### src/rtl/register_file_2r1w.sv
// 2-read/1-write register file with registered reads, write-first bypass and a
// post-reset clear sweep. Define REGFILE_ZERO_REG_EN to hardwire register 0 to zero.
module register_file_2r1w #(
   parameter int WIDTH = 8,
   parameter int DEPTH = 4,
   localparam int AW = $clog2(DEPTH)
) (
   input  logic             clk,
   input  logic             rst,
   input  logic             we,
   input  logic [AW-1:0]    w_add,
   input  logic [WIDTH-1:0] ip,
   input  logic             re,
   input  logic [AW-1:0]    r_add_a,
   input  logic [AW-1:0]    r_add_b,
   output logic [WIDTH-1:0] op_a,
   output logic [WIDTH-1:0] op_b,
   output logic             op_valid,
   output logic             ready
);

`ifdef REGFILE_ZERO_REG_EN
   localparam bit LP_ZERO_REG = 1'b1;
`else
   localparam bit LP_ZERO_REG = 1'b0;
`endif

   typedef enum logic {S_CLEAR = 1'b0, S_RUN = 1'b1} state_t;

   state_t           r_state;
   logic [AW-1:0]    r_ptr;
   logic [WIDTH-1:0] r_op_a;
   logic [WIDTH-1:0] r_op_b;
   logic             r_op_valid;
   logic             r_ready;
   logic [WIDTH-1:0] r_mem [DEPTH];

   logic             w_clear;
   logic             w_wr_ok;
   logic             w_mem_we;
   logic [AW-1:0]    w_mem_addr;
   logic [WIDTH-1:0] w_mem_data;
   logic [AW-1:0]    w_rd_addr [2];
   logic [WIDTH-1:0] w_rd_data [2];

   assign w_clear    = (r_state == S_CLEAR);
   assign w_wr_ok    = !(LP_ZERO_REG && (w_add == '0));
   // The sweep and normal writes share the single memory write port.
   assign w_mem_we   = !rst && (w_clear || (we && w_wr_ok));
   assign w_mem_addr = w_clear ? r_ptr : w_add;
   assign w_mem_data = w_clear ? '0 : ip;

   always_ff @(posedge clk) begin
      if (w_mem_we) begin
         r_mem[w_mem_addr] <= w_mem_data;
      end
   end

   assign w_rd_addr[0] = r_add_a;
   assign w_rd_addr[1] = r_add_b;

   generate
      for (genvar gi = 0; gi < 2; gi++) begin : g_rd
         logic w_hit;
         assign w_hit = we && re && w_wr_ok && (w_add == w_rd_addr[gi]);
         assign w_rd_data[gi] = (LP_ZERO_REG && (w_rd_addr[gi] == '0)) ? '0 :
                                w_hit ? ip : r_mem[w_rd_addr[gi]];
      end
   endgenerate

   always_ff @(posedge clk) begin
      if (rst) begin
         r_state    <= S_CLEAR;
         r_ptr      <= '0;
         r_op_a     <= '0;
         r_op_b     <= '0;
         r_op_valid <= 1'b0;
         r_ready    <= 1'b0;
      end else begin
         r_op_valid <= 1'b0;
         case (r_state)
            S_CLEAR: begin
               r_ptr <= r_ptr + AW'(1);
               if (r_ptr == AW'(DEPTH - 1)) begin
                  r_state <= S_RUN;
                  r_ready <= 1'b1;
               end
            end
            S_RUN: begin
               if (re) begin
                  r_op_a     <= w_rd_data[0];
                  r_op_b     <= w_rd_data[1];
                  r_op_valid <= 1'b1;
               end
            end
            default: r_state <= S_CLEAR;
         endcase
      end
   end

   assign op_a     = r_op_a;
   assign op_b     = r_op_b;
   assign op_valid = r_op_valid;
   assign ready    = r_ready;

endmodule

### config.mk
export PLATFORM = ihp-sg13g2
export DESIGN_NAME = register_file_2r1w
export DESIGN_NICKNAME = d
export VERILOG_FILES = /design/src/rtl/register_file_2r1w.sv
export SDC_FILE = /design/constraint.sdc
export NUM_CORES = 1
export LEC_CHECK = 0
export CAP_MARGIN = 10
export CORE_MARGIN = 20
export CORE_UTILIZATION = 40
export DETAILED_ROUTE_END_ITERATION = 8
export DONT_BUFFER_PORTS = 1
export GPL_TIMING_DRIVEN = 0
export PLACE_DENSITY = 0.65
export SLEW_MARGIN = 15
export SYNTH_ARGS = -nofsm -noshare
export SYNTH_HDL_FRONTEND = slang
export SYNTH_SLANG_ARGS = --single-unit
### constraint.sdc
create_clock -name clk -period 1.4 [get_ports clk]
set_input_delay 0.42 -clock clk [delete_from_list [all_inputs] [get_ports clk]]
set_output_delay 0.42 -clock clk [all_outputs]
set_load 0.02 [all_outputs]
* Yosys cells after proc, flatten, opt, wreduce, memory -nomap -nowiden
Memory sizes are Yosys's and may differ from the RTL's. A register that Yosys moved wholly into a read port is not among the register bits.
Index checks and enable logic that the tools add are counted.
** Operators by class
- Reduce and logical (&&, ||, !) cells :: 6
- Equal/unequal tests :: 1
- Add/subtract/negate cells :: 1
- Muxes and demuxes :: 7
- Div/mod/pow operators :: 0
- Shift operators :: 0
- Bitwise logic cells :: 1
- Multiply operators :: 0
- Magnitude comparators :: 0
** Operators with widths (count)
- 8-bit two-way mux :: 1
- 1-bit two-way mux :: 5
- 2-bit AND reduction :: 2
- 2-bit by 1-bit adder with 2-bit output (second input constant) :: 1
- 2-bit equality test (second input constant) :: 1
- 2-bit two-way mux :: 1
- 2-bit OR reduction :: 1
- 1-bit logical AND :: 1
- 1-bit logical NOT :: 1
- 1-bit logical OR :: 1
- 1-bit NOT :: 1
** Storage, ports and cells
- Bits in latches :: 0
- Bits in read-only memories :: 0
- Register bits after elaboration :: 5
- Logic and storage cells :: 21
- Memory bits (writable) :: 32
- Bits of input ports :: 18
- Memories kept :: 1
** Memories
- r_mem :: words 4, bits a word 8, read ports 2, clocked after memory_dff 2, wr ports 1, RTL line 36 : logic [WIDTH-1:0] r_mem [DEPTH];

* Logic depth before layout (Yosys ltp)
Gate-level depths: netlist (run 1).
- Depth after elaboration :: 5
- Gate-level depth with buffers :: 7

* Worst setup path after synthesis (run 1)
OpenSTA, ideal clock, no wires.
- Path kind :: input to register
- Start point :: in r_add_a[1]
- End point :: reg r_op_a[6], in the netlist op_a[6] (read register of r_mem)
- Cell stages on the path :: 6
- Path slack :: 195 ps
- Arrival time :: 1086 ps
- Path buffers :: 2
- Setup time :: 119 ps
- Cell sequence :: buf_4 -> or2_2 -> mux2_2 -> buf_8 -> or4_1 -> nand3_1
** RTL lines
- start, declared :: RTL line 14 : input logic [AW-1:0] r_add_a,
- end, declared :: RTL line 32 : logic [WIDTH-1:0] r_op_a;

==> metrics, run 1 <==
Routed wire per std cell=29.4 um; Ys Warns=1; Worst Hold End=ready$_SDFFE_PP0P_; die height=157 um; Final WS setup=0.0436 ns; WP data arrival=1.47 ns; first-pass GRT wire length=15.6 mm; status=complete, no violations; Top FF cell, synth=dfrbpq_1; layout net count=352; Worst Setup Start Kind=primary input; clock latency at the later pin of the worst-skew pair=0.23 ns; post-synthesis compound-gate area fraction=4.07%; post-synthesis simple-gate area fraction=17.4%; Total Routed Length=9.85 mm; pin count of the biggest net entering global routing=9; post-synthesis xor/xnor area fraction=1.32%; Post-Place Cell Area=0.00597 mm2; most frequent cells in the layout=tiehi, dfrbpq_1, mux2_1; FF-to-FF setup slack=0.09 ns; Metal3 WL post-DR=3.94 mm; multiplexer share of the synthesized area=22.8%; syn_area_per_cell=21.4 um2; max-fanout violation count=0; DR WL Metal4=550 um; final period utilization=96.9%; post-synthesis cell type count=30; Sequential Area=0.00260 mm2; DRT antenna net count=0; main combinational cell family by area after synthesis=multiplexers; VDD IR max=7080 uV; Slew HR=91.1%; hold path start=rst; CTS tree=done; worst r2r dst=op_b[1]$_SDFFE_PP0P_; 1st-pass router iterations=4; Reg2Reg Launch Point=r_state$_SDFF_PP0_; Syn Inst Count=256; Mapped Area=0.00549 mm2; Max-Cap Viols=0; Worst Skew=0.00433 ns; uppermost layer routed=Metal5; DP Wirelength=7.90 mm; via count=2093; vias in the first global route=2234; Fin. Hold Viols=0; postcts setup bufs=0; Leak=0.469 uW; Placer Congestion=0.453; Num Clock Sinks=53; Hold Crit Depth=2; clock slew seen by the registers of the worst setup and hold paths=0.05 ns; GR Overflow Total=0; Peak Freq=737 MHz; most common library cell in the layout ignoring fill and taps=tiehi; share of layout cells above drive strength 1=16.4%; slowest cell on the critical path=mux2_2; Placement Rows=30; Die Width=157 um; Slew Limit Fails=0; DR vias/cell=6.25; Well Taps=0; Max clock buf depth=2; largest stage delay on the critical path=0.19 ns; # setup viols final=0; WS Path Type=primary input to register; Num CTS Buffers=9; crit-path cells=buf_4 > buf_2 > or2_2 > mux2_2 > buf_8 > buf_1 > or4_1 > nand3_1; Fillers=792; Hold Crit Class=primary input to register; RSZ-0062 raised after global routing=false; CP required=1.51 ns; multi-input logic area=0.00250 mm2; wl on Metal2=5.31 mm; drt drc=0; GRT Util Overall=5.81%; Root Driver=buf_4; setup slack at placement=-0.428 ns; ant diodes=0; I/O pin count=36; Initial Util=41.5%; Seq/Total Area, Yosys=47.3%; port bufs=0; H-tree levels=3; Core Region=0.0132 mm2; Crit Path Max Fanout=8; Yosys reg bits=53; Tmin final=1.36 ns; die area=0.0247 mm2; P&R area growth vs syn=12.0%; initial DRC count=170; design area=0.00615 mm2; worst-margin pin slew=0.224 ns; Worst Reg-to-Reg Cells=7; antenna violations before repair=0; crit path capture type=register; P per Cell Area=538 mW/mm2
-- power by group --
group / internal (uW) / switching (uW)
sequential: 2190 / 53.5
clock: 244 / 315
combinational: 294 / 214
-- sequential cells by signal, summed over array words and instances, names as in the netlist --
| signal | flops |
|---|---|
| op_a | 8 |
| op_b | 8 |
| r_mem | 32 |
| r_state | 1 |
| ready | 1 |
| op_valid | 1 |
| r_ptr | 2 |
-- critical path, delay by kind of cell --
kind / cells / cell delay (ns)
buf+inv: 4 / 0.45
simple gates: 3 / 0.39
mux: 1 / 0.19
-- layer usage --
| layer | vias to the layer above | GRT usage (%) |
|---|---|---|
| Metal3 | 63 | 8.37 |
| Metal5 | - | 0 |
| Metal1 | 1083 | - |
| Metal2 | 942 | 15.6 |
| Metal4 | 5 | 0.113 |
-- repair_timing --
action,4_1_cts,5_1_grt
hold buffers,0,0
endpoints found under the setup margin,15,13
resized for setup,6,4
-- Yosys cell counts, types with 5 or more instances --
cell	n	area (um2)
dfrbpq_1	53	2600
mux2_1	32	581
nand2_1	23	167
nor2b_1	18	163
nand3_1	17	154
mux4_1	16	610
o21ai_1	16	145
or4_2	12	196
and2_1	9	81.6
buf_8	9	212
buf_4	7	102
inv_1	5	27.2
nand2b_1	5	45.4
xnor2_1	5	72.6
-- per-stage QoR --
stage | hold slack (ns) | utilization, % | instances | TNS (ns) | total power, uW
after floorplan | 0.309 | - | 308 | 0 | 2660
after global routing | 0.285 | 46.5 | 335 | 0 | 3430
final | 0.318 | 46.5 | 335 | 0 | 3300
after CTS | 0.297 | 46.4 | 335 | 0 | 3330
after detailed placement | 0.324 | 45.2 | 323 | -5.58 | 2770
after global placement | 0.319 | 44.3 | 308 | 0 | 2740
-- cell type report --
class | count | share of cell area, %
plain buffers | 20 | 5.76
clock inverters | 3 | 0.266
flip-flops and latches | 53 | 42.3
tie cells | 53 | 6.26
inverters | 5 | 0.443
repair buffers | 15 | 2.16
multi-input cells | 177 | 40.7
clock buffers | 9 | 2.13
-- cell families after synthesis --
logic type	Yosys count
compound gates	23
xor+xnor	5
buf+inv	25
flops	53
mux	51
other cells	1
simple gates	98
-- worst max path at each step --
| stage | startpoint | endpoint | depth (start not counted) |
|---|---|---|---|
| final | r_add_a[1] | op_a[6]$_SDFFE_PP0P_ | 8 |
| after global placement | r_add_a[1] | op_a[6]$_SDFFE_PP0P_ | 6 |
| after CTS | r_add_a[0] | op_a[6]$_SDFFE_PP0P_ | 9 |
| after detailed placement | r_add_b[0] | op_b[0]$_SDFFE_PP0P_ | 9 |
| after global routing | r_add_b[0] | op_b[0]$_SDFFE_PP0P_ | 9 |
| after floorplan | r_add_a[1] | op_a[6]$_SDFFE_PP0P_ | 6 |
No activity file was read; power rests on OpenSTA's default activity.
==> inputs of run 2 (changes only) <==
--- a/config.mk
+++ b/config.mk
@@ -5,12 +5,12 @@
 export SDC_FILE = /design/constraint.sdc
 export NUM_CORES = 1
 export LEC_CHECK = 0
+export ABC_CLOCK_PERIOD_IN_PS = 1400
 export CAP_MARGIN = 10
 export CORE_MARGIN = 20
 export CORE_UTILIZATION = 40
 export DETAILED_ROUTE_END_ITERATION = 8
 export DONT_BUFFER_PORTS = 1
-export GPL_TIMING_DRIVEN = 0
 export PLACE_DENSITY = 0.65
 export SLEW_MARGIN = 15
 export SYNTH_ARGS = -nofsm -noshare
==> run 2 against run 1 <==
  * Power decreased by 2.4%
  * Setup slack improved by 0.12 ns
  * Wire length decreased by 9.0%
  * Combinational power decreased by 18%
  * Sequential cell count unchanged
  * Sequential share of layout area increased by 2.2 points
  * Critical path depth decreased by 2
  * Via count decreased by 4.6%
  * Largest power group unchanged
  * First-iteration DRC count decreased by 48%
  * Sequential power about the same
==> metrics, run 2 (synthesized netlist as in run 1, its figures left out) <==
CP required=1.52 ns (about the same); Worst Hold End=ready$_SDFFE_PP0P_; Max clock buf depth=2 (unchanged); GR Overflow Total=0 (unchanged); final period utilization=88.3% (-8.6 points); vias in the first global route=2087 (-6.6%); Die Width=157 um (unchanged); P&R area growth vs syn=6.35%; P per Cell Area=553 mW/mm2 (+2.8%); Hold Crit Class=primary input to register; Worst Reg-to-Reg Cells=6 (-1); Peak Freq=809 MHz (+9.7%); Fin. Hold Viols=0 (unchanged); share of layout cells above drive strength 1=10.9% (-5.5 points); via count=1997 (-4.6%); Total Routed Length=8.96 mm (-9.0%); Well Taps=0 (unchanged); GRT Util Overall=5.10% (-0.71 points); setup TNS=0 ns (unchanged); Reg2Reg Launch Point=r_state$_SDFF_PP0_; Routed wire per std cell=27.9 um (-5.0%); WS Path Type=register to register; Tmin final=1.24 ns (-0.120 ns); worst r2r dst=op_b[6]$_SDFFE_PP0P_; Num Clock Sinks=53 (unchanged); Metal3 WL post-DR=3.91 mm (-0.81%); pin count of the biggest net entering global routing=13 (+4); Max-Cap Viols=0 (unchanged); postcts setup bufs=0 (unchanged); Largest Register=r_mem; Core Region=0.0132 mm2 (unchanged); Worst Skew=0.00429 ns (-0.0000491 ns); ant diodes=0 (unchanged); Initial Util=41.5% (unchanged); setup slack at placement=0.0601 ns (+0.488 ns); layout net count=338 (-4.0%); hold_ws=0.226 ns (-0.0916 ns); status=complete, no violations; hold path start=rst; max-fanout violation count=0 (unchanged); port bufs=0 (unchanged); DP Wirelength=6.94 mm (-12%); Hold Crit Depth=1 (-1); DR WL Metal4=188 um (-66%); # setup viols final=0 (unchanged); I/O pin count=36 (unchanged); Leak=0.486 uW (+3.6%); worst-margin pin slew=0.358 ns (+0.134 ns); Root Driver=buf_4; H-tree levels=3 (unchanged); VDD IR max=4800 uV (-32%); Num CTS Buffers=9 (unchanged); die height=157 um (unchanged); Slew Limit Fails=0 (unchanged); most frequent cells in the layout=dfrbpq_1, tiehi, mux2_1; Placement Rows=30 (unchanged); FF-to-FF setup slack=0.16 ns (+0.07 ns); DRT antenna net count=0 (unchanged); Final WS setup=0.164 ns (+0.120 ns); first-pass GRT wire length=13.7 mm (-12%); CTS tree=done; antenna violations before repair=0 (unchanged); 1st-pass router iterations=4 (unchanged); crit path capture type=register; WP data arrival=1.36 ns (-0.11 ns); die area=0.0247 mm2 (unchanged); Slew HR=85.7% (-5.3 points); DR vias/cell=6.22 (-0.43%); Placer Congestion=0.456 (+0.71%); drt drc=0 (unchanged); RSZ-0062 raised after global routing=false; clock slew seen by the registers of the worst setup and hold paths=0.05 ns (about the same); wl on Metal2=4.86 mm (-8.4%); Worst Setup Start Kind=register; max FFs per register=32 (unchanged); clock latency at the later pin of the worst-skew pair=0.24 ns (about the same); Crit Path Max Fanout=8 (unchanged); initial DRC count=88 (-48%)
==> run 2: cell types whose count changed in the layout (fill, tap and decap cells not counted), sizes merged <==
cell,before,now
buf,43,30
dlygate4sd2,1,0
==> run 2: where the power goes <==
part           switching, uW  internal (uW)
clock network            328            244
logic                    173            242
registers               54.2           2180
==> run 2: critical path: stages (launching register included) <==
cell	delay (ns)
dfrbpq_1	0.23
buf_2	0.14
buf_1	0.16
buf_2	0.15
nand2_1	0.11
or4_2	0.27
nand3_1	0.06
==> run 2: area by class of cell <==
class / instances / area, um2
Clock buffer: 9 / 131
Multi-Input combinational cell: 177 / 2500
Sequential cell: 53 / 2600
Fill cell: 787 / 7390
Clock inverter: 3 / 16.3
Timing Repair Buffer: 21 / 178
Tie cell: 53 / 385
Inverter: 5 / 27.2
==> run 2: what timing repair did <==
| action | CTS | global route |
|---|---|---|
| hold buffers | 0 | 0 |
| gates resized for setup | 0 | 1 |
| setup endpoints to repair | 0 | 1 |
| hold endpoints to repair | 0 | 0 |
==> run 2: worst max path at each step <==
stage	from	endpoint	slack [ns]	cells past startpoint
2_1_floorplan	r_add_a[1]	op_a[6]$_SDFFE_PP0P_	0.19	6
3_3_place_gp	w_add[1]	r_mem[0][0]$_DFFE_PP_	0.06	4
3_5_place_dp	w_add[1]	r_mem[0][5]$_DFFE_PP_	0.06	4
4_1_cts	r_state$_SDFF_PP0_	op_b[6]$_SDFFE_PP0P_	0.09	6
5_1_grt	r_state$_SDFF_PP0_	op_a[5]$_SDFFE_PP0P_	0.04	6
6_report	r_state$_SDFF_PP0_	op_b[6]$_SDFFE_PP0P_	0.16	6
==> run 2: stage by stage <==
step | utilization [%] | cell area, um2 | std cells | total power, uW
6_report | 44.1 | 5840 | 321 | 3220
4_1_cts | 44.1 | 5830 | 321 | 3250
3_3_place_gp | 43.0 | 5690 | 309 | 2670
5_1_grt | 44.1 | 5840 | 321 | 3340
3_5_place_dp | 43.0 | 5690 | 309 | 2680
2_1_floorplan | - | 5860 | 308 | 2660
==> run 2: routing by layer <==
metal	track usage [%]	share of wire, %	vias up
Metal3	7.93	44	36
Metal2	13.1	54	915
Metal4	0	2.1	0
Metal5	0	0	-
Metal1	-	-	1046
==> inputs of run 3 (changes only) <==
--- a/config.mk
+++ b/config.mk
@@ -5,13 +5,15 @@
 export SDC_FILE = /design/constraint.sdc
 export NUM_CORES = 1
 export LEC_CHECK = 0
-export ABC_CLOCK_PERIOD_IN_PS = 1400
+export ABC_CLOCK_PERIOD_IN_PS = 1300
 export CAP_MARGIN = 10
+export CELL_PAD_IN_SITES_DETAIL_PLACEMENT = 0
+export CELL_PAD_IN_SITES_GLOBAL_PLACEMENT = 1
 export CORE_MARGIN = 20
 export CORE_UTILIZATION = 40
 export DETAILED_ROUTE_END_ITERATION = 8
 export DONT_BUFFER_PORTS = 1
-export PLACE_DENSITY = 0.65
+export PLACE_DENSITY_LB_ADDON = 0.3
 export SLEW_MARGIN = 15
 export SYNTH_ARGS = -nofsm -noshare
 export SYNTH_HDL_FRONTEND = slang
==> constraint.sdc (replaced) <==
create_clock -name clk -period 1.3 [get_ports clk]
set_input_delay 0.39 -clock clk [delete_from_list [all_inputs] [get_ports clk]]
set_output_delay 0.39 -clock clk [all_outputs]
set_load 0.02 [all_outputs]
==> run 3 against run 2 <==
  * Critical path depth is 1 lower
  * Clock power is 9.4% higher
  * Non-clock buffer count is 5 higher
  * Power is 8.3% higher
  * Sequential power is 8% higher
  * Setup slack better by 0.0084 ns
  * Via count is 2.2% lower
  * Register-to-register slack hardly changed
  * Die area stayed put
  * Global-route usage is 0.12 points higher
  * Largest cell class unchanged
==> metrics, run 3 (synthesized netlist as in run 1, its figures left out) <==
status=complete, no violations; max FFs per register=32 (unchanged); GR Overflow Total=0 (unchanged); setup TNS=0 ns (unchanged); Slew Limit Fails=0 (unchanged); Slew HR=90.9% (+5.2 points); Die Width=157 um (unchanged); Routed wire per std cell=27.7 um (-0.68%); most common library cell in the layout ignoring fill and taps=tiehi; drt drc=0 (unchanged); P&R area growth vs syn=7.74%; Root Driver=buf_4; vias in the first global route=2208 (+5.8%); Hold Crit Class=primary input to register; antenna violations before repair=0 (unchanged); worst-margin pin slew=0.227 ns (-0.131 ns); Crit Path Max Fanout=8 (unchanged); final period utilization=86.8% (-1.5 points); Worst Setup Start Kind=register; post-cts resize count=0 (unchanged); Well Taps=0 (unchanged); VDD IR max=4700 uV (-2.0%); crit path capture type=register; die area=0.0247 mm2 (unchanged); Peak Freq=886 MHz (+9.6%); DR vias/cell=5.99 (-3.7%); first-pass GRT wire length=14.0 mm (+2.3%); design area=0.00591 mm2 (+1.3%); Largest Register=r_mem; fin cells=326 (+1.6%); pin count of the biggest net entering global routing=13 (unchanged); uppermost layer routed=Metal4; RSZ-0062 raised after global routing=false; hold buffer count at cts=0 (unchanged); wl on Metal2=4.98 mm (+2.4%); via count=1953 (-2.2%); CTS tree=done; delay-heaviest family, CP=multiplexers; # setup viols final=0 (unchanged); Initial Util=41.5% (unchanged); Leak=0.479 uW (-1.4%); Max clock buf depth=2 (unchanged); GRT Util Overall=5.22% (+0.12 points); Fin. Hold Viols=0 (unchanged); Placement Rows=30 (unchanged); Metal3 WL post-DR=4.05 mm (+3.7%); post-layout util=44.7% (+0.58 points); layout net count=343 (+1.5%); Fillers=795 (+1.0%); max-fanout violation count=0 (unchanged); largest stage delay on the critical path=0.23 ns (-0.04 ns); Num Clock Sinks=53 (unchanged); dpl cells=314 (+1.6%); Total Routed Length=9.04 mm (+0.87%); Num CTS Buffers=9 (unchanged); WS Path Type=register to register; Top cell by count, worst path=mux2_2; clock latency at the later pin of the worst-skew pair=0.24 ns (about the same); 1st-pass router iterations=4 (unchanged); Core Region=0.0132 mm2 (unchanged); share of layout cells above drive strength 1=12.9% (+2.0 points); DRT antenna net count=0 (unchanged); postcts setup bufs=0 (unchanged); Max-Cap Viols=0 (unchanged); slowest cell on the critical path=dfrbpq_2; die height=157 um (unchanged); initial DRC count=79 (-10%); Tmin final=1.13 ns (-0.108 ns); crit-path cells=mux2_2 > mux2_2 > buf_2 > or4_2 > nand3_1; most frequent cells in the layout=tiehi, dfrbpq_1, mux2_1; buffers plus inverters on the worst setup path=1 (-2); Post-Place Cell Area=0.00576 mm2 (+1.3%); Worst Skew=0.00815 ns (+0.00387 ns); CP required=1.42 ns (-0.10 ns); H-tree levels=3 (unchanged); Placer Congestion=0.460 (+0.85%); DR WL Metal4=5 um (-97%); WP data arrival=1.25 ns (-0.11 ns); I/O pin count=36 (unchanged); P per Cell Area=591 mW/mm2 (+6.9%); port bufs=0 (unchanged); clock slew seen by the registers of the worst setup and hold paths=0.05 ns (about the same); DP Wirelength=6.90 mm (-0.56%); ant diodes=0 (unchanged)
run 3: changes by cell type in the layout (fill, tap and decap cells not counted), sizes merged:
cell	before	now
buf	30	35
run 3: per-stage QoR:
stage               setup slack, ns  hold WS [ns]  total power, uW
finish                        0.172         0.196             3490
global route                 0.0315         0.173             3620
detailed placement           0.0576         0.322             2900
global placement             0.0716         0.319             2900
CTS                          0.0918         0.190             3510
floorplan                     0.125         0.309             2870
run 3: power breakdown:
group | switching (uW) | total [uW] | internal, uW
Sequential | 56.7 | 2410 | 2350
Clock | 363 | 626 | 262
Combinational | 186 | 457 | 271
Total | 606 | 3490 | 2890
run 3: final timing paths:
kind                                             from               endpoint  slack [ns]  cells after the start
worst max-delay path               r_state$_SDFF_PP0_   op_b[4]$_SDFFE_PP0P_        0.17                      5
worst min-delay path                              rst     ready$_SDFFE_PP0P_        0.20                      1
worst max register to register     r_state$_SDFF_PP0_   op_b[4]$_SDFFE_PP0P_        0.17                      5
worst min register to register  r_mem[0][6]$_DFFE_PP_  r_mem[0][6]$_DFFE_PP_        0.34                      1
run 3: final cells by class:
type                       count  area (um2)  area share, %
inverter                       5        27.2          0.460
tie                           53         385           6.51
clock buffer                   9         131           2.21
multi-input combinational    177        2500           42.3
timing repair buffer          26         252           4.27
sequential                    53        2600           44.0
clock inverter                 3        16.3          0.276
run 3: routing by layer:
metal	vias up	GRT usage, %
Metal5	-	0
Metal3	2	8.39
Metal2	888	13.0
Metal4	0	0
Metal1	1063	-
run 3: worst reg2reg max path, stage delays in order, from the launching register on:
cell and delay, ns:
dfrbpq_2 0.23, mux2_2 0.22, mux2_2 0.18, buf_2 0.12, or4_2 0.21, nand3_1 0.05
